This design was run with modified .lib files in place of the original ASAP7 PDK's. Gate delays, capacitances and power were changed (see the excerpt below), so these are not the results of the original ASAP7. The PDK's .lef, .gds and wire RC files are unchanged.

### src/rtl/ps2_rx_fifo.sv
// PS/2 device-to-host receiver: pin sync + clock glitch filter, 11-bit frame FSM with bit timeout, show-ahead RX FIFO.
// Latency: pin edge to internal fall strobe SYNC_STAGES+FILTER_LEN+1 cycles; stop-bit fall to FIFO write 1 cycle.
// Backpressure: none toward the PS/2 device; a good frame arriving while full (without a pop) is dropped and flags overflow.
//
// Ports: clk/reset (sync, active-high); ps2_clk/ps2_data raw async pins; rd_en pops the head;
// int_clear clears interrupt/overflow; VPWR/VGND rails only; rd_data/empty/full/count FIFO status;
// parity_err/frame_err one-cycle error strobes; overflow/interrupt sticky flags.
module ps2_rx_fifo #(
    parameter int CLK_HZ      = 25_000_000,
    parameter int BIT_TIMEOUT = CLK_HZ / 5000,
    parameter int SYNC_STAGES = 2,
    parameter int FILTER_LEN  = 4,
    parameter int FIFO_DEPTH  = 8
) (
    input  logic                          clk,
    input  logic                          reset,
    input  logic                          ps2_clk,
    input  logic                          ps2_data,
    input  logic                          rd_en,
    input  logic                          int_clear,
    inout  wire                           VPWR,
    inout  wire                           VGND,
    output logic [7:0]                    rd_data,
    output logic                          empty,
    output logic                          full,
    output logic [$clog2(FIFO_DEPTH):0]   count,
    output logic                          parity_err,
    output logic                          frame_err,
    output logic                          overflow,
    output logic                          interrupt
);

    localparam int AW = $clog2(FIFO_DEPTH);
    localparam int CW = AW + 1;
    localparam int FW = $clog2(FILTER_LEN + 1);
    localparam int TW = $clog2(BIT_TIMEOUT + 1);
    localparam logic [CW-1:0] DEPTH_C   = CW'(FIFO_DEPTH);
    localparam logic [FW-1:0] FILT_LAST = FW'(FILTER_LEN - 1);
    localparam logic [TW-1:0] TMAX      = TW'(BIT_TIMEOUT);

    // Power rails carry no logic; fold them into a deliberately unused net.
    wire unused_rails = VPWR ^ VGND;

    // ---------------- pin synchronisers ----------------
    logic [SYNC_STAGES-1:0] clk_sync;
    logic [SYNC_STAGES-1:0] dat_sync;
    logic                   clk_s;
    logic                   data_s;

    assign clk_s  = clk_sync[SYNC_STAGES-1];
    assign data_s = dat_sync[SYNC_STAGES-1];

    always_ff @(posedge clk) begin
        if (reset) begin
            clk_sync <= '1;
            dat_sync <= '1;
        end else begin
            clk_sync <= {clk_sync[SYNC_STAGES-2:0], ps2_clk};
            dat_sync <= {dat_sync[SYNC_STAGES-2:0], ps2_data};
        end
    end

    // ---------------- glitch filter and fall detect ----------------
    logic          fclk;
    logic          fclk_d;
    logic          fall;
    logic [FW-1:0] filt_cnt;

    always_ff @(posedge clk) begin
        if (reset) begin
            fclk     <= 1'b1;
            fclk_d   <= 1'b1;
            fall     <= 1'b0;
            filt_cnt <= '0;
        end else begin
            fclk_d <= fclk;
            fall   <= fclk_d & ~fclk;
            // Count consecutive samples that disagree with fclk; any agreeing sample restarts the count.
            if (clk_s == fclk) begin
                filt_cnt <= '0;
            end else if (filt_cnt == FILT_LAST) begin
                fclk     <= clk_s;
                filt_cnt <= '0;
            end else begin
                filt_cnt <= filt_cnt + 1'b1;
            end
        end
    end

    // ---------------- frame FSM ----------------
    typedef enum logic [1:0] {S_IDLE, S_DATA, S_PARITY, S_STOP} state_t;

    state_t        state;
    logic [7:0]    shreg;
    logic [2:0]    bit_cnt;
    logic          par_bit;
    logic [TW-1:0] timer;
    logic          timeout;
    logic          par_ok;
    logic          push;

    // A fall in the same cycle as the timer expiring still counts as a valid bit.
    assign timeout = (state != S_IDLE) && !fall && (timer == TMAX);
    assign par_ok  = ^{shreg, par_bit};
    assign push    = fall && (state == S_STOP) && data_s && par_ok;

    always_ff @(posedge clk) begin
        if (reset) begin
            state      <= S_IDLE;
            shreg      <= '0;
            bit_cnt    <= '0;
            par_bit    <= 1'b0;
            timer      <= '0;
            parity_err <= 1'b0;
            frame_err  <= 1'b0;
        end else begin
            parity_err <= 1'b0;
            frame_err  <= 1'b0;

            if (state == S_IDLE || fall) begin
                timer <= '0;
            end else if (timer != TMAX) begin
                timer <= timer + 1'b1;
            end

            if (timeout) begin
                state     <= S_IDLE;
                shreg     <= '0;
                frame_err <= 1'b1;
            end else if (fall) begin
                case (state)
                    S_IDLE: begin
                        if (!data_s) begin
                            shreg   <= '0;
                            bit_cnt <= '0;
                            state   <= S_DATA;
                        end else begin
                            frame_err <= 1'b1;
                        end
                    end
                    S_DATA: begin
                        shreg   <= {data_s, shreg[7:1]};
                        bit_cnt <= bit_cnt + 1'b1;
                        if (bit_cnt == 3'd7) begin
                            state <= S_PARITY;
                        end
                    end
                    S_PARITY: begin
                        par_bit <= data_s;
                        state   <= S_STOP;
                    end
                    default: begin
                        // Stop-bit error takes precedence over a parity error.
                        if (!data_s) begin
                            frame_err <= 1'b1;
                        end else if (!par_ok) begin
                            parity_err <= 1'b1;
                        end
                        state <= S_IDLE;
                    end
                endcase
            end
        end
    end

    // ---------------- receive FIFO ----------------
    logic [7:0]    mem [FIFO_DEPTH];
    logic [AW-1:0] wr_ptr;
    logic [AW-1:0] rd_ptr;
    logic [AW-1:0] prev_ptr;
    logic          do_pop;
    logic          do_push;
    logic          ovf_evt;

    assign empty    = (count == '0);
    assign full     = (count == DEPTH_C);
    assign do_pop   = rd_en && !empty;
    assign do_push  = push && (!full || do_pop);
    assign ovf_evt  = push && full && !do_pop;
    assign prev_ptr = rd_ptr - 1'b1;
    // While empty, show the most recently popped byte so rd_data holds its last value.
    assign rd_data  = empty ? mem[prev_ptr] : mem[rd_ptr];

    always_ff @(posedge clk) begin
        if (reset) begin
            for (int i = 0; i < FIFO_DEPTH; i++) begin
                mem[i] <= '0;
            end
            wr_ptr    <= '0;
            rd_ptr    <= '0;
            count     <= '0;
            interrupt <= 1'b0;
            overflow  <= 1'b0;
        end else begin
            if (do_push) begin
                mem[wr_ptr] <= shreg;
                wr_ptr      <= wr_ptr + 1'b1;
            end
            if (do_pop) begin
                rd_ptr <= rd_ptr + 1'b1;
            end
            case ({do_push, do_pop})
                2'b10:   count <= count + 1'b1;
                2'b01:   count <= count - 1'b1;
                default: count <= count;
            endcase

            if (do_push) begin
                interrupt <= 1'b1;
            end else if (int_clear) begin
                interrupt <= 1'b0;
            end

            if (ovf_evt) begin
                overflow <= 1'b1;
            end else if (int_clear) begin
                overflow <= 1'b0;
            end
        end
    end

endmodule

### config.mk
export PLATFORM = asap7
export DESIGN_NAME = ps2_rx_fifo
export DESIGN_NICKNAME = d
export VERILOG_FILES = /design/src/rtl/ps2_rx_fifo.sv
export SDC_FILE = /design/constraint.sdc
export NUM_CORES = 1
export LEC_CHECK = 0
export ABC_AREA = 0
export BUFFER_PORTS_ARGS = -buffer_cell BUFx4_ASAP7_75t_R
export CAP_MARGIN = 10
export CORE_UTILIZATION = 53
export CORNER = TC
export DETAILED_ROUTE_END_ITERATION = 10
export PLACE_DENSITY = 0.72
export SLEW_MARGIN = 20
export SYNTH_ARGS = -nofsm -noshare
export SYNTH_HDL_FRONTEND = slang
export SYNTH_SLANG_ARGS = --single-unit
export TC_NLDM_LIB_FILES = /design/modified/asap7sc7p5t_AO_RVT_TT_nldm_211120.lib /design/modified/asap7sc7p5t_INVBUF_RVT_TT_nldm_220122.lib /design/modified/asap7sc7p5t_OA_RVT_TT_nldm_211120.lib /design/modified/asap7sc7p5t_SIMPLE_RVT_TT_nldm_211120.lib /design/modified/asap7sc7p5t_SEQ_RVT_TT_nldm_220123.lib
### constraint.sdc
# times in ps, capacitances in fF
create_clock -name clk -period 530 [get_ports clk]
set_input_delay 79.5 -clock clk [delete_from_list [all_inputs] [get_ports clk]]
set_output_delay 79.5 -clock clk [all_outputs]
set_load 0.5 [all_outputs]
### asap7_excerpts/config.mk
# Excerpt of asap7/config.mk
# The design's config.mk overrides what is set with ?=.
export DONT_USE_CELLS          = *x1p*_ASAP7* *xp*_ASAP7*
export DONT_USE_CELLS          += SDF* ICG*
export PLACE_DENSITY ?= 0.60
export MIN_ROUTING_LAYER       ?= M2
export MIN_CLK_ROUTING_LAYER   ?= M4
export MAX_ROUTING_LAYER       ?= M7
### asap7_excerpts/tech.lef
# Excerpt of asap7/lef/asap7_tech_1x_201209.lef
LAYER M2
  TYPE ROUTING ;
  DIRECTION HORIZONTAL ;
  WIDTH 0.018 ;
  PITCH 0.045 0.036 ;
END M2
LAYER M3
  TYPE ROUTING ;
  DIRECTION VERTICAL ;
  PITCH 0.036 ;
  WIDTH 0.018 ;
END M3
LAYER M4
  TYPE ROUTING ;
  DIRECTION HORIZONTAL ;
  PITCH 0.048 ;
  WIDTH 0.024 ;
END M4
LAYER M5
  TYPE ROUTING ;
  DIRECTION VERTICAL ;
  PITCH 0.048 ;
  WIDTH 0.024 ;
END M5
LAYER M6
  TYPE ROUTING ;
  DIRECTION HORIZONTAL ;
  PITCH 0.064 ;
  WIDTH 0.032 ;
END M6
LAYER M7
  TYPE ROUTING ;
  DIRECTION VERTICAL ;
  PITCH 0.064 ;
  WIDTH 0.032 ;
  TYPE ROUTING ;
  DIRECTION VERTICAL ;
END M7
# Excerpt of asap7/lef/asap7sc7p5t_28_R_1x_220121a.lef
SITE asap7sc7p5t
  CLASS CORE ;
  SIZE 0.054 BY 0.270 ;
END asap7sc7p5t
### asap7_excerpts/setRC.tcl
# Excerpt of asap7/setRC.tcl
# kohm/um and fF/um, for estimates until the routed wires are extracted.
set_layer_rc -layer M2 -resistance 4.62311E-02 -capacitance 1.84542E-01
set_layer_rc -layer M3 -resistance 3.63251E-02 -capacitance 1.53955E-01
set_layer_rc -layer M4 -resistance 2.03083E-02 -capacitance 1.89434E-01
set_layer_rc -layer M5 -resistance 1.93005E-02 -capacitance 1.71593E-01
set_layer_rc -layer M6 -resistance 1.18619E-02 -capacitance 1.76146E-01
set_layer_rc -layer M7 -resistance 1.25311E-02 -capacitance 1.47030E-01
set_wire_rc -signal -resistance 3.23151E-02 -capacitance 1.73323E-01
set_wire_rc -clock -resistance 5.13971E-02 -capacitance 1.44549E-01
### asap7_excerpts/modified/cells.lib
/* Modified .lib (not the original ASAP7 values) */
/* An excerpt, not the whole library; the values are the modified ones that the flow read. It holds,
   for a selection of cell families, the type with the most total area after synthesis of the first
   run. It also covers part of the worst setup path after layout of the first run. Delay tables are
   given for some arcs of that path, cut to the rows and columns near its slews and loads. Where
   several tables fit an arc's edges, the slowest sets its delay; tables that set no delay on this
   path are left out. Further tables are examples, with their first few index points only. All files
   have the units and conditions of the first. Everything else is left out. */
/* /design/modified/asap7sc7p5t_AO_RVT_TT_nldm_211120.lib (modified) */
library (asap7sc7p5t_AO_RVT_TT_nldm_211120) {
  delay_model : table_lookup;
  capacitive_load_unit (1,ff);
  leakage_power_unit : "1pW";
  time_unit : "1ps";
  voltage_unit : "1V";
  nom_voltage : 0.7;
  lu_table_template (delay_template_7x7_x1) {
    variable_1 : input_net_transition;
    variable_2 : total_output_net_capacitance;
  }
  cell (AO21x1_ASAP7_75t_R) {
    area : 0.08748;
    leakage_power () {
      value : 78.8665;
    }
    pin (Y) {
      direction : output;
      function : "(A1 * A2) + (B)";
      max_capacitance : 46.08;
      timing () {
        related_pin : "A1";
        timing_sense : positive_unate;
        timing_type : combinational;
        cell_rise (delay_template_7x7_x1) {
          index_1 ("5, 10, 20");
          index_2 ("0.72, 1.44");
          values ( \
            "9.42396, 11.2736", \
            "10.0502, 11.8989", \
            "11.2004, 13.0511" \
          );
        }
      }
    }
    pin (A1) {
      direction : input;
      capacitance : 0.4337;
    }
    pin (A2) {
      direction : input;
      capacitance : 0.444616;
    }
    pin (B) {
      direction : input;
      capacitance : 0.445175;
    }
  }
}
/* /design/modified/asap7sc7p5t_INVBUF_RVT_TT_nldm_220122.lib (modified) */
library (asap7sc7p5t_INVBUF_RVT_TT_nldm_211120) {
  lu_table_template (delay_template_7x7_x1) {
    variable_1 : input_net_transition;
    variable_2 : total_output_net_capacitance;
  }
  cell (BUFx2_ASAP7_75t_R) {
    area : 0.0729;
    leakage_power () {
      value : 107.777;
    }
    pin (Y) {
      direction : output;
      function : "A";
      max_capacitance : 92.16;
    }
    pin (A) {
      direction : input;
      capacitance : 0.582364;
    }
  }
  cell (BUFx4_ASAP7_75t_R) {
    area : 0.10206;
    pin (Y) {
      direction : output;
      function : "A";
      max_capacitance : 184.32;
      timing () {
        related_pin : "A";
        timing_sense : positive_unate;
        timing_type : combinational;
        cell_rise (delay_template_7x7_x1) {
          index_1 ("10, 20");
          index_2 ("2.88, 5.76");
          values ( \
            "20.073, 23.2273", \
            "22.8919, 25.9005" \
          );
        }
      }
    }
    pin (A) {
      direction : input;
      capacitance : 0.587239;
    }
  }
  cell (INVx1_ASAP7_75t_R) {
    area : 0.04374;
    leakage_power () {
      value : 45.5313;
    }
    pin (Y) {
      direction : output;
      function : "!A";
      max_capacitance : 46.08;
      timing () {
        related_pin : "A";
        timing_sense : negative_unate;
        timing_type : combinational;
        cell_rise (delay_template_7x7_x1) {
          index_1 ("5, 10");
          index_2 ("0.72, 1.44");
          values ( \
            "7.18344, 10.2349", \
            "9.04733, 12.0805" \
          );
        }
      }
    }
    pin (A) {
      direction : input;
      capacitance : 0.570334;
    }
  }
}
/* /design/modified/asap7sc7p5t_OA_RVT_TT_nldm_211120.lib (modified) */
library (asap7sc7p5t_OA_RVT_TT_nldm_211120) {
  lu_table_template (delay_template_7x7_x1) {
    variable_1 : input_net_transition;
    variable_2 : total_output_net_capacitance;
  }
  cell (OA211x2_ASAP7_75t_R) {
    area : 0.11664;
    leakage_power () {
      value : 74.4696;
    }
    pin (Y) {
      direction : output;
      function : "(A1 * B * C) + (A2 * B * C)";
      max_capacitance : 92.16;
      timing () {
        related_pin : "C";
        timing_sense : positive_unate;
        timing_type : combinational;
        when : "(A1 * A2 * B)";
        cell_fall (delay_template_7x7_x1) {
          index_1 ("10, 20, 40");
          index_2 ("1.44, 2.88");
          values ( \
            "38.6479, 42.7264", \
            "42.104, 46.1781", \
            "49.774, 53.8421" \
          );
        }
      }
    }
    pin (A1) {
      direction : input;
      capacitance : 0.419759;
    }
    pin (A2) {
      direction : input;
      capacitance : 0.444541;
    }
    pin (B) {
      direction : input;
      capacitance : 0.338678;
    }
    pin (C) {
      direction : input;
      capacitance : 0.34783;
    }
  }
}
/* /design/modified/asap7sc7p5t_SIMPLE_RVT_TT_nldm_211120.lib (modified) */
library (asap7sc7p5t_SIMPLE_RVT_TT_nldm_211120) {
  lu_table_template (delay_template_7x7_x1) {
    variable_1 : input_net_transition;
    variable_2 : total_output_net_capacitance;
  }
  power_lut_template (power_template_7x7_x1) {
    variable_1 : input_transition_time;
    variable_2 : total_output_net_capacitance;
  }
  cell (AND3x1_ASAP7_75t_R) {
    area : 0.08748;
    leakage_power () {
      value : 63.4788;
    }
    pin (Y) {
      direction : output;
      function : "(A * B * C)";
      max_capacitance : 46.08;
      timing () {
        related_pin : "A";
        timing_sense : positive_unate;
        timing_type : combinational;
        cell_rise (delay_template_7x7_x1) {
          index_1 ("5, 10");
          index_2 ("0.72, 1.44");
          values ( \
            "14.2371, 16.6956", \
            "15.0794, 17.5687" \
          );
        }
      }
    }
    pin (A) {
      direction : input;
      capacitance : 0.524882;
    }
    pin (B) {
      direction : input;
      capacitance : 0.492183;
    }
    pin (C) {
      direction : input;
      capacitance : 0.491538;
    }
  }
  cell (FAx1_ASAP7_75t_R) {
    area : 0.20412;
    leakage_power () {
      value : 142.167;
    }
    pin (CON) {
      direction : output;
      function : "(!A * !B) + (!A * !CI) + (!B * !CI)";
      max_capacitance : 46.08;
      timing () {
        related_pin : "A";
        timing_sense : negative_unate;
        timing_type : combinational;
        cell_rise (delay_template_7x7_x1) {
          index_1 ("5, 10");
          index_2 ("0.72, 1.44, 2.88");
          values ( \
            "13.0176, 16.8363, 24.4319", \
            "14.102, 17.9571, 25.5433" \
          );
        }
      }
    }
    pin (SN) {
      direction : output;
      function : "(A * B * !CI) + (A * !B * CI) + (!A * B * CI) + (!A * !B * !CI)";
      max_capacitance : 46.08;
    }
    pin (A) {
      direction : input;
      capacitance : 1.4433;
    }
    pin (B) {
      direction : input;
      capacitance : 1.5774;
    }
    pin (CI) {
      direction : input;
      capacitance : 1.18062;
    }
  }
  cell (NAND2x1_ASAP7_75t_R) {
    area : 0.08748;
    leakage_power () {
      value : 56.566;
    }
    pin (Y) {
      direction : output;
      function : "(!A) + (!B)";
      max_capacitance : 46.08;
      timing () {
        related_pin : "B";
        timing_sense : negative_unate;
        timing_type : combinational;
        cell_fall (delay_template_7x7_x1) {
          index_1 ("40, 80");
          index_2 ("1.44, 2.88");
          values ( \
            "12.8434, 17.607", \
            "16.2548, 22.8155" \
          );
        }
      }
      internal_power () {
        related_pin : "B";
        rise_power (power_template_7x7_x1) {
          index_1 ("5, 10, 20");
          index_2 ("0.72, 1.44");
          values ( \
            "0.226857, 0.235881", \
            "0.217932, 0.225003", \
            "0.209104, 0.214483" \
          );
        }
      }
    }
    pin (A) {
      direction : input;
      capacitance : 0.792146;
    }
    pin (B) {
      direction : input;
      capacitance : 0.792265;
    }
  }
  cell (NOR2x1_ASAP7_75t_R) {
    area : 0.08748;
    leakage_power () {
      value : 75.4978;
    }
    pin (Y) {
      direction : output;
      function : "(!A * !B)";
      max_capacitance : 46.08;
      timing () {
        related_pin : "B";
        timing_sense : negative_unate;
        timing_type : combinational;
        cell_fall (delay_template_7x7_x1) {
          index_1 ("20, 40");
          index_2 ("2.88, 5.76, 11.52");
          values ( \
            "13.5096, 19.9233, 32.6529", \
            "17.8189, 24.7478, 37.4465" \
          );
        }
      }
    }
    pin (A) {
      direction : input;
      capacitance : 0.781061;
    }
    pin (B) {
      direction : input;
      capacitance : 0.7934;
    }
  }
  cell (OR3x1_ASAP7_75t_R) {
    area : 0.08748;
    leakage_power () {
      value : 90.8836;
    }
    pin (Y) {
      direction : output;
      function : "(A) + (B) + (C)";
      max_capacitance : 46.08;
      internal_power () {
        related_pin : "C";
        rise_power (power_template_7x7_x1) {
          index_1 ("5, 10");
          index_2 ("0.72, 1.44, 2.88");
          values ( \
            "0.138136, 0.143915, 0.148902", \
            "0.133043, 0.138715, 0.144606" \
          );
        }
      }
    }
    pin (A) {
      direction : input;
      capacitance : 0.644745;
    }
    pin (B) {
      direction : input;
      capacitance : 0.602838;
    }
    pin (C) {
      direction : input;
      capacitance : 0.603149;
    }
  }
  cell (OR4x1_ASAP7_75t_R) {
    area : 0.10206;
    pin (Y) {
      direction : output;
      function : "(A) + (B) + (C) + (D)";
      max_capacitance : 46.08;
      timing () {
        related_pin : "B";
        timing_sense : positive_unate;
        timing_type : combinational;
        cell_fall (delay_template_7x7_x1) {
          index_1 ("10, 20, 40");
          index_2 ("0.72, 1.44");
          values ( \
            "35.3552, 39.434", \
            "37.5363, 41.6042", \
            "42.1769, 46.2311" \
          );
        }
      }
    }
    pin (A) {
      direction : input;
      capacitance : 0.649831;
    }
    pin (B) {
      direction : input;
      capacitance : 0.601522;
    }
    pin (C) {
      direction : input;
      capacitance : 0.597077;
    }
    pin (D) {
      direction : input;
      capacitance : 0.618283;
    }
  }
  cell (XNOR2x2_ASAP7_75t_R) {
    area : 0.16038;
    leakage_power () {
      value : 156.114;
    }
    pin (Y) {
      direction : output;
      function : "(A * B) + (!A * !B)";
      max_capacitance : 92.16;
      timing () {
        related_pin : "A";
        timing_sense : positive_unate;
        timing_type : combinational;
        when : "B";
        cell_rise (delay_template_7x7_x1) {
          index_1 ("5, 10, 20");
          index_2 ("1.44, 2.88");
          values ( \
            "18.769, 21.9366", \
            "19.7586, 22.9258", \
            "21.6855, 24.8422" \
          );
        }
      }
    }
    pin (A) {
      direction : input;
      capacitance : 0.778124;
    }
    pin (B) {
      direction : input;
      capacitance : 0.752278;
    }
  }
}
/* /design/modified/asap7sc7p5t_SEQ_RVT_TT_nldm_220123.lib (modified) */
library (asap7sc7p5t_SEQ_RVT_TT_nldm_220123) {
  lu_table_template (delay_template_7x7) {
    variable_1 : input_net_transition;
    variable_2 : total_output_net_capacitance;
  }
  power_lut_template (passive_power_template_7x1) {
    variable_1 : input_transition_time;
  }
  cell (DFFHQNx1_ASAP7_75t_R) {
    area : 0.2916;
    leakage_power () {
      value : 142.437;
    }
    pin (QN) {
      direction : output;
      function : "IQN";
      max_capacitance : 46.08;
      timing () {
        related_pin : "CLK";
        timing_sense : non_unate;
        timing_type : rising_edge;
        cell_rise (delay_template_7x7) {
          index_1 ("5, 10, 20");
          index_2 ("11.52, 23.04, 46.08");
          values ( \
            "75.377, 110.985, 181.791", \
            "76.7274, 112.332, 183.145", \
            "79.2698, 114.878, 185.684" \
          );
        }
      }
    }
    pin (CLK) {
      direction : input;
      capacitance : 0.375041;
      internal_power () {
        when : "(!D * !QN)";
        fall_power (passive_power_template_7x1) {
          index_1 ("5, 10");
          values ( \
            "0.700081, 0.695894" \
          );
        }
      }
    }
    pin (D) {
      direction : input;
      capacitance : 0.441469;
    }
    ff (IQN,IQNN) {
      clocked_on : "CLK";
      next_state : "!D";
    }
  }
}
Results with the modified .lib:
## Word-level counts from Yosys, hierarchy flattened

Memory sizes are Yosys's and may differ from the RTL's. A register that Yosys moved wholly into a read port is not among the register bits.
Index checks and enable logic that the tools add are counted.
Widths: inputs -> output; s select.

- Bitwise logic cells: 6
- Equal/unequal tests: 13
- Muxes and demuxes: 28
- Reductions and logical operators: 34
- Add/sub/neg operators: 8

Operators by type and width:

| kind | number |
|---|---|
| $mux 8 | 3 |
| $pmux 8 s2 | 1 |
| $mux 1 | 14 |
| $add 13x1->13 const B | 1 |
| $eq 13x13->1 const B | 1 |
| $ne 13x13->1 const B | 1 |
| $add 3x1->3 const B | 4 |
| $mux 3 | 4 |
| $reduce_bool 2->1 | 5 |
| $logic_and 1x1->1 | 9 |
| $reduce_and 3->1 | 3 |
| $reduce_xor 9->1 | 1 |
| $pmux 4 s2 | 1 |
| $reduce_or 8->1 | 1 |
| $reduce_or 7->1 | 1 |
| $eq 2x2->1 const B | 3 |
| $pmux 2 s3 | 1 |
| $pmux 3 s2 | 1 |
| $reduce_or 2->1 | 3 |
| $not 1->1 | 5 |
| $add 4x1->4 const B | 1 |
| $eq 2x1->1 const B | 2 |
| $eq 4x4->1 const B | 1 |
| $logic_not 1->1 | 4 |
| 15 further kinds | 18 |

- Register bits after elaboration: 51
- RAM bits: 64
- Memories kept: 1
- Output and inout bits: 20
- Word-level logic and storage cells: 108
- Input port bits: 6

Memory list:

| memory | words | width | read ports | clocked after Yosys merged registers in | wr ports | line | source |
|---|---|---|---|---|---|---|---|
| mem | 8 | 8 | 2 | 1 | 8 | 167 | `logic [7:0] mem [FIFO_DEPTH];` |

## Depth between registers and ports, before layout

Gate-level depths: netlist of the first run.

- Depth in word-level cells: 10
- Gate-level depth with buffers: 11
- Mapped depth without buffers: 10

## Worst setup path before layout of the first run

OpenSTA, ideal clock, no wires.

- Kind: reg2reg
- From: register shreg[5]
- To: memory mem[5][6]
- Path slack: 230.1 ps
- Setup time: 16.4 ps
- Required time: 513.6 ps
- Stages on the path, launching flop included: 11
- Arrival time: 283.6 ps
- Clock period less this slack: 299.9 ps
- Buffers on the path: 3
- Path through: DFFHQNx1 > BUFx6f > XNOR2x2 > XNOR2x1 > XNOR2x1 > XOR2x2 > OR4x1 > BUFx3 > OR4x1 > BUFx3 > OAI21x1

RTL lines:

| what | line | source |
|---|---|---|
| start: declaration | 94 | `logic [7:0] shreg;` |
| start signal: assignment | 142 | `shreg <= {data_s, shreg[7:1]};` |
| end: declaration | 167 |  |

## Final worst setup path of the first run

- From: register rd_ptr[1]
- To: output rd_data[6]

- Word-level cells in the longest chain between the ends: 3

RTL lines:

| what | line | source |
|---|---|---|
| start: declaration | 169 | `logic [AW-1:0] rd_ptr;` |
| start signal: assignment | 200 | `rd_ptr <= rd_ptr + 1'b1;` |
| $sub 3x1->3 | 180 | `assign prev_ptr = rd_ptr - 1'b1;` |
| $mem_v2 8x8 | - |  |
| $mux 8 | 182 | `assign rd_data = empty ? mem[prev_ptr] : mem[rd_ptr];` |
| end: declaration | 23 | `output logic [7:0] rd_data,` |

Every way passes these cells.

## Use of the excerpt's cells after synthesis of the first run

Cells by type:

| cell type | number | total area (sq um) |
|---|---|---|
| DFFHQNx1 | 118 | 34.409 |
| OR3x1 | 70 | 6.124 |
| NAND2x1 | 69 | 6.036 |
| OA211x2 | 51 | 5.949 |
| BUFx2 | 59 | 4.301 |
| AO21x1 | 49 | 4.287 |
| AND3x1 | 47 | 4.112 |
| NOR2x1 | 37 | 3.237 |
| INVx1 | 72 | 3.149 |
| OR4x1 | 11 | 1.123 |
| XNOR2x2 | 7 | 1.123 |
| FAx1 | 1 | 0.204 |
| types not in the excerpt (20) | 178 | 20.908 |
| total | 769 | 94.960 |

## Worst setup path after layout of the first run, arc by arc

Extracted parasitics: loads include the wires, and delays are computed at the effective capacitance, not at the whole load.

- Kind: reg2out
- Clock arrival at the launching flip-flop: 65.3 ps

Arc by arc:

| cell type | arc | edge in and out | input wire delay (ps) | slew at the input (ps) | load (fF) | arc delay (ps) |
|---|---|---|---|---|---|---|
| DFFHQNx1 | CLK -> QN | rise -> rise | 0.0 | 10.1 | 14.57 | 84.5 |
| BUFx3 | A -> Y | rise -> rise | 4.1 | 112.0 | 17.67 | 44.5 |
| NAND2x1 | B -> Y | rise -> fall | 4.3 | 50.6 | 2.59 | 17.8 |
| NOR2x1 | B -> Y | fall -> rise | 0.2 | 21.9 | 3.62 | 16.9 |
| NOR2x1 | B -> Y | rise -> fall | 0.2 | 30.3 | 6.74 | 24.2 |
| OA211x2 | C -> Y | fall -> fall | 0.7 | 36.5 | 0.66 | 46.2 |
| OR4x1 | B -> Y | fall -> fall | 0.0 | 12.8 | 0.95 | 37.2 |
| NAND2x1 | A -> Y | fall -> rise | 0.1 | 16.3 | 0.89 | 11.5 |
| BUFx4 | A -> Y | rise -> rise | 0.1 | 12.1 | 0.81 | 18.4 |

- Arrival time: 376.3 ps
- Required time: 450.5 ps
- Path slack: 74.2 ps

Results with the modified .lib:
==> results of run 1 <==
[sequential cells by signal (all words and copies together), names as in the netlist, 2 cells and up, named ones only]
name      cells
filt_cnt      3
bit_cnt       3
wr_ptr        3
shreg         8
dat_sync      2
count         4
rd_ptr        3
timer        13
state         2
clk_sync      2
mem          64
[placed cells by master (no fill, tap or decap), drive strengths merged, types with 5 or more instances in the layout]
cell / n
AND2: 25
AND3: 47
AND4: 8
AO21: 49
AOI21: 14
BUF: 45
DFFHQN: 118
INV: 86
NAND2: 69
NOR2: 37
OA21: 16
OA211: 51
OA22: 18
OA222: 5
OAI21: 45
OR2: 16
OR3: 70
OR4: 11
XNOR2: 9
XOR2: 6
[cells by family (layout without fill, tap and decap cells)]
group | after synthesis | after routing | synth area share [%]
compound gates | 209 | 209 | 25.27
xor+xnor | 15 | 15 | 2.564
fa+ha+maj | 1 | 1 | 0.2150
buf+inv | 138 | 131 | 8.736
flops | 118 | 118 | 36.24
simple gates | 288 | 288 | 26.98
[metrics by stage]
step           hold WS, ps  util [%]
3_5_place_dp         33.91     54.04
3_3_place_gp         33.55     54.04
6_report             33.98     56.66
2_1_floorplan        33.32         -
4_1_cts              34.11     56.66
5_1_grt              34.42     56.66
[routing by layer]
metal,wire length (um),global-route usage [%],vias to the layer above,part of all wire (%)
M7,3,0.1728,-,0.16
M6,0,0,2,0
M5,45,2.399,2,2.4
M4,197,3.207,53,10
M3,947,20.57,479,50
M2,713,22.42,3673,37
M1,-,-,2612,-
[critical path, cell delays in order (launching register included)]
cell      delay (ps)
DFFHQNx1          84
BUFx3             44
NAND2x1           18
NOR2x1            17
NOR2x1            24
OA211x2           46
OR4x1             37
NAND2x1           11
BUFx4             18
[cells in the mapped netlist]
cell      number  area share (%)
AO22x1         2            0.28
AOI211x1       4            0.74
OAI21x1       45             5.5
XOR2x2         6             1.0
BUFx6f         4            0.61
AOI22x1        2            0.31
BUFx2         59             4.5
AOI221x1       1            0.21
OA21x2        16             1.7
AO33x2         1            0.15
OR2x2         16             1.5
AO221x1        1            0.15
INVx1         72             3.3
OR5x1          1            0.12
AND3x1        47             4.3
AND5x1         4            0.49
XNOR2x1        2            0.37
XNOR2x2        7             1.2
OR3x1         70             6.4
AND2x2        25             2.3
OA211x2       51             6.3
AND4x1         8            0.86
BUFx3          3            0.28
FAx1           1            0.21
OA22x2        18             2.8
AO21x1        49             4.5
NOR2x1        37             3.4
NAND2x1       69             6.4
OR4x1         11             1.2
DFFHQNx1     118              36
OA222x2        5            0.92
AOI21x1       14             1.7
[worst min-delay path by stage]
stage,endpoint,slack [ps],depth (start not counted)
CTS,clk_sync[1]$_SDFF_PP1_,34,1
detailed placement,dat_sync[1]$_SDFF_PP1_,34,1
global placement,clk_sync[1]$_SDFF_PP1_,34,1
global route,clk_sync[1]$_SDFF_PP1_,34,1
floorplan,clk_sync[1]$_SDFF_PP1_,33,1
finish,dat_sync[1]$_SDFF_PP1_,34,1
[power by group]
group / leakage [nW] / total (mW) / internal, mW / switching (mW)
clock network: 5.21 / 0.296 / 0.187 / 0.109
registers: 16.0 / 0.350 / 0.340 / 0.00946
logic: 44.1 / 0.253 / 0.153 / 0.0993
total: 65.3 / 0.898 / 0.680 / 0.218
[area by class of cell]
cell class	count	area, um^2
fillers	864	76.49
flip-flops and latches	118	34.41
inverters	72	3.149
clock inverters	14	1.123
well taps	98	2.858
repair buffers	27	2.697
multi-input cells	513	52.25
clock buffers	18	3.485
==> impl_metrics.py, run 1 <==
metrics = {
    "status": {
        "outcome": "finished clean",
    },
    "sta": {
        "drv_slew": 0,
        "fmax_ghz": 2.194,
        "timing.setup.tns_ps": 0,
        "fin_crit_sh_pct": 85.99,
        "rsz0062_at_grt": "no",
        "hold_viol": 0,
        "finalSetupViolations": 0,
        "setup_ws_ps": 74.23,
        "fin_crit_ps": 455.8,
        "worstMarginPinSlew_ps": 143.8,
        "fin_skew_ps": 4.453,
        "slew_headroom_pct": 55.07,
        "untimed_endpoints": 2,
    },
    "pwr": {
        "powerDensity_nw_per_um2": 8981,
        "power_mw": 0.8979,
        "p_leak_nw": 65.29,
        "irDropWorstVdd_mv": 2.617,
    },
    "cts": {
        "postCtsResizedCells": 0,
        "tritoncts": "done",
        "clock_path_buffers": 2,
        "path_clk_slew_ps": 11,
        "cts_made_buffers": 17,
        "clock-sinks": 118,
        "post-cts-setup-buffer-count": 0,
        "clockRootBuffer": "BUFx4",
        "postCtsHoldBufs": 0,
        "htree_levels": 4,
        "clk-insertion-delay-late_ps": 66,
    },
    "critical_path": {
        "r2r_start": "shreg[4]$_SDFFE_PP0P_",
        "cp-start-kind": "flop",
        "required_ps": 451,
        "endpoint": "rd_data[6]",
        "crit_arrival_ps": 376,
        "end_kind": "output pin",
        "regToRegSetupSlack_ps": 160,
        "r2r_end": "mem[5][4]$_SDFFCE_PN0P_",
        "reg2reg_depth": 7,
        "criticalPathCategory": "reg2out",
        "cp-startpoint": "rd_ptr[1]$_SDFFE_PP0P_",
        "worst-path-max-fanout": 24,
    },
    "synthesis": {
        "yosys_warnings": 1,
        "synth_cell_types": 32,
        "ys_seq_elements": 118,
        "syn_area_per_cell_um2": 0.1235,
        "synth_nets": 778,
        "netlist_area_um2": 94.96,
        "synth-seq-area-share_pct": 36.24,
        "postSynthCellCount": 769,
    },
    "place": {
        "place_hpwl_mm": 1.296,
        "finalWeightedCongestion": 0.5873,
        "place_inst": 828,
        "place_ws_ps": 147.7,
        "numPortBuffers": 23,
        "dpl-instance-area_um2": 95.37,
    },
    "finish": {
        "areaGrowthSynthToFinish_pct": 5.281,
        "fin_area_um2": 99.98,
        "antennaDiodeCount": 0,
        "drive_above_1_share_pct": 26.77,
        "fin_nets": 758,
        "stdcell_count": 860,
    },
    "routing": {
        "drtIter0Drc": 158,
        "drc_errors": 0,
        "wl_mm": 1.907,
        "viasPerCell": 7.931,
        "vias": 6821,
        "drtPass1Iterations": 5,
        "drtAntennaViolNets": 0,
        "wire_per_inst_um": 2.217,
    },
    "hold_path": {
        "hold_start": "dat_sync[0]$_SDFF_PP1_",
        "hp-class": "reg2reg",
    },
    "global_routing": {
        "grt_overflow_total": 0,
        "grt_pass1_wl_mm": 2.985,
        "grt_use_total_pct": 10.03,
        "grt_pass1_vias": 6150,
        "grt_max_degree": 71,
    },
    "floorplanning": {
        "io_pins": 26,
        "die-area_um2": 236.7,
        "die_x_um": 15.39,
        "coreArea_um2": 176.5,
        "core.rowCount": 49,
        "initial_core_util_pct": 53.81,
        "die_h_um": 15.39,
    },
    "run": {
        "drv_cap": 0,
    },
}
Power figures use the tool's default switching activity.
==> inputs of run 2 (changes only) <==
BUFFER_PORTS_ARGS = default   (was -buffer_cell BUFx4_ASAP7_75t_R)
CORE_UTILIZATION = 38   (was 53)
DONT_BUFFER_PORTS = 1   (was default)
PLACE_DENSITY = default   (was 0.72)
Results with the modified .lib:
==> run 2 against run 1 <==
Combinational power shrank 17%. Maximum frequency grew 7.0%. Critical path depth shrank 3. Highest routed layer is now M5. Power shrank 5.8%. Cell count shrank 0.70%. Clock skew grew 0.59 ps. Count of clock-buffer cells in the layout grew 1.
==> impl_metrics.py, run 2 (synthesized netlist as in run 1, its figures left out) <==
metrics = {
    "routing": {
        "drtPass1Iterations": 4,
        "drc_errors": 0,
        "wire_per_inst_um": 2.444,
        "vias": 6691,
        "wl_mm": 2.087,
        "viasPerCell": 7.835,
        "drtAntennaViolNets": 0,
        "drtIter0Drc": 177,
    },
    "sta": {
        "timing.setup.tns_ps": 0,
        "hold_viol": 0,
        "fmax_ghz": 2.348,
        "drv_slew": 0,
        "rsz0062_at_grt": "no",
        "fin_skew_ps": 5.047,
        "slew_headroom_pct": 53.89,
        "finalSetupViolations": 0,
        "worstMarginPinSlew_ps": 147.6,
        "fin_crit_ps": 425.8,
        "setup_ws_ps": 104.2,
        "untimed_endpoints": 2,
        "fin_crit_sh_pct": 80.34,
    },
    "critical_path": {
        "required_ps": 451,
        "cpMostUsedCell": "OA21x2",
        "end_kind": "output pin",
        "cpMaxStageDelayCell": "DFFHQNx1",
        "crit_path_max_incr_delay_ps": 75,
        "crit_arrival_ps": 346,
        "criticalPathCategory": "reg2out",
        "worst-path-max-fanout": 13,
        "cp-start-kind": "flop",
        "path_cells": "INVx1 -> OA211x2 -> OR3x1 -> OA21x2 -> OA21x2",
        "reg2reg_depth": 7,
    },
    "place": {
        "place_inst": 823,
        "numPortBuffers": 0,
        "place_ws_ps": 163.9,
        "finalWeightedCongestion": 0.5749,
        "place_hpwl_mm": 1.381,
    },
    "cts": {
        "clock-sinks": 118,
        "cts_made_buffers": 17,
        "clk-insertion-delay-late_ps": 67,
        "post-cts-setup-buffer-count": 0,
        "postCtsResizedCells": 0,
        "postCtsHoldBufs": 0,
        "path_clk_slew_ps": 11,
        "htree_levels": 4,
        "clock_path_buffers": 2,
        "clockRootBuffer": "BUFx4",
        "tritoncts": "done",
    },
    "status": {
        "outcome": "finished clean",
    },
    "finish": {
        "regMostFlops": "mem",
        "stdcell_count": 854,
        "drive_above_1_share_pct": 23.85,
        "antennaDiodeCount": 0,
        "reg.largest.list": "mem (64), timer (13), shreg (8)",
        "fin_util_pct": 39.67,
        "areaGrowthSynthToFinish_pct": 3.162,
        "layout_common_cells": "DFFHQNx1 (118), INVx1 (76), OR3x1 (70)",
        "largest_reg_flops": 64,
        "fin_nets": 735,
        "layout_commonest_cell": "DFFHQNx1",
    },
    "global_routing": {
        "grt_use_total_pct": 7.872,
        "grt_max_degree": 71,
        "grt_pass1_wl_mm": 3.178,
        "grt_overflow_total": 0,
        "grt_pass1_vias": 6096,
    },
    "floorplanning": {
        "coreArea_um2": 246.9,
        "die_h_um": 17.81,
        "core.rowCount": 58,
        "initial_core_util_pct": 38.46,
        "die-area_um2": 317.1,
        "io_pins": 26,
        "die_x_um": 17.81,
    },
    "pwr": {
        "irDropWorstVdd_mv": 2.855,
        "p_leak_nw": 61.89,
        "powerDensity_nw_per_um2": 8637,
    },
    "run": {
        "drv_cap": 0,
    },
    "hold_path": {
        "hold_depth": 1,
        "hp-class": "in2reg",
    },
}
-- run 2: cell count changes in the layout (fill, tap and decap cells not counted) --
cell / change
INVx4: -2
INVx6: -1
BUFx4: -23
BUFx3: -1
INVx5: -1
BUFx6f: +1
INVx1: +4
BUFx5: +1
INVx3: -2
-- run 2: final timing paths --
| kind | startpoint | to | slack [ps] |
|---|---|---|---|
| worst max-delay path | flop | rd_data[2] | 104 |
| worst min-delay path | reset | frame_err$_SDFF_PP0_ | 18 |
| worst max register to register | shreg[4]$_SDFFE_PP0P_ | mem[5][7]$_SDFFCE_PN0P_ | 160 |
| worst min register to register | clk_sync[0]$_SDFF_PP1_ | clk_sync[1]$_SDFF_PP1_ | 31 |
-- run 2: area by class of cell --
class / count / area, um^2
Clock inverter: 12 / 0.7582
Clock buffer: 19 / 3.601
Fill cell: 1184 / 149.0
Tap cell: 116 / 3.383
Inverter: 72 / 3.149
Timing Repair Buffer: 4 / 0.4082
Sequential cell: 118 / 34.41
Multi-Input combinational cell: 513 / 52.25
-- run 2: per-layer routing --
layer | GRT usage (%) | routed length (um) | vias to the layer above
M7 | 0 | 0 | -
M3 | 17.00 | 1084 | 337
M4 | 2.309 | 153 | 40
M2 | 17.32 | 819 | 3749
M6 | 0 | 0 | 0
M1 | - | - | 2565
M5 | 1.415 | 29 | 0
-- run 2: metrics by stage --
step	hold WS [ps]	cell area (um^2)	power (mW)
6_report	18.30	97.96	0.8461
2_1_floorplan	33.32	94.96	0.5441
3_5_place_dp	33.68	93.60	0.5665
5_1_grt	15.85	97.96	0.8671
4_1_cts	15.21	97.96	0.8491
3_3_place_gp	33.91	93.60	0.5632
-- run 2: critical path: cells and delay by family, from the launching register on --
kind / cells / cell delay, ps
buffers and inverters: 1 / 65
DFF: 1 / 75
and+or+nand+nor: 1 / 29
AOI/OAI and AO/OA: 3 / 106
-- run 2: power breakdown --
| group | total, mW | switching [mW] | internal, mW |
|---|---|---|---|
| Clock | 0.287 | 0.100 | 0.187 |
| Combinational | 0.209 | 0.0964 | 0.112 |
| Sequential | 0.350 | 0.00988 | 0.340 |
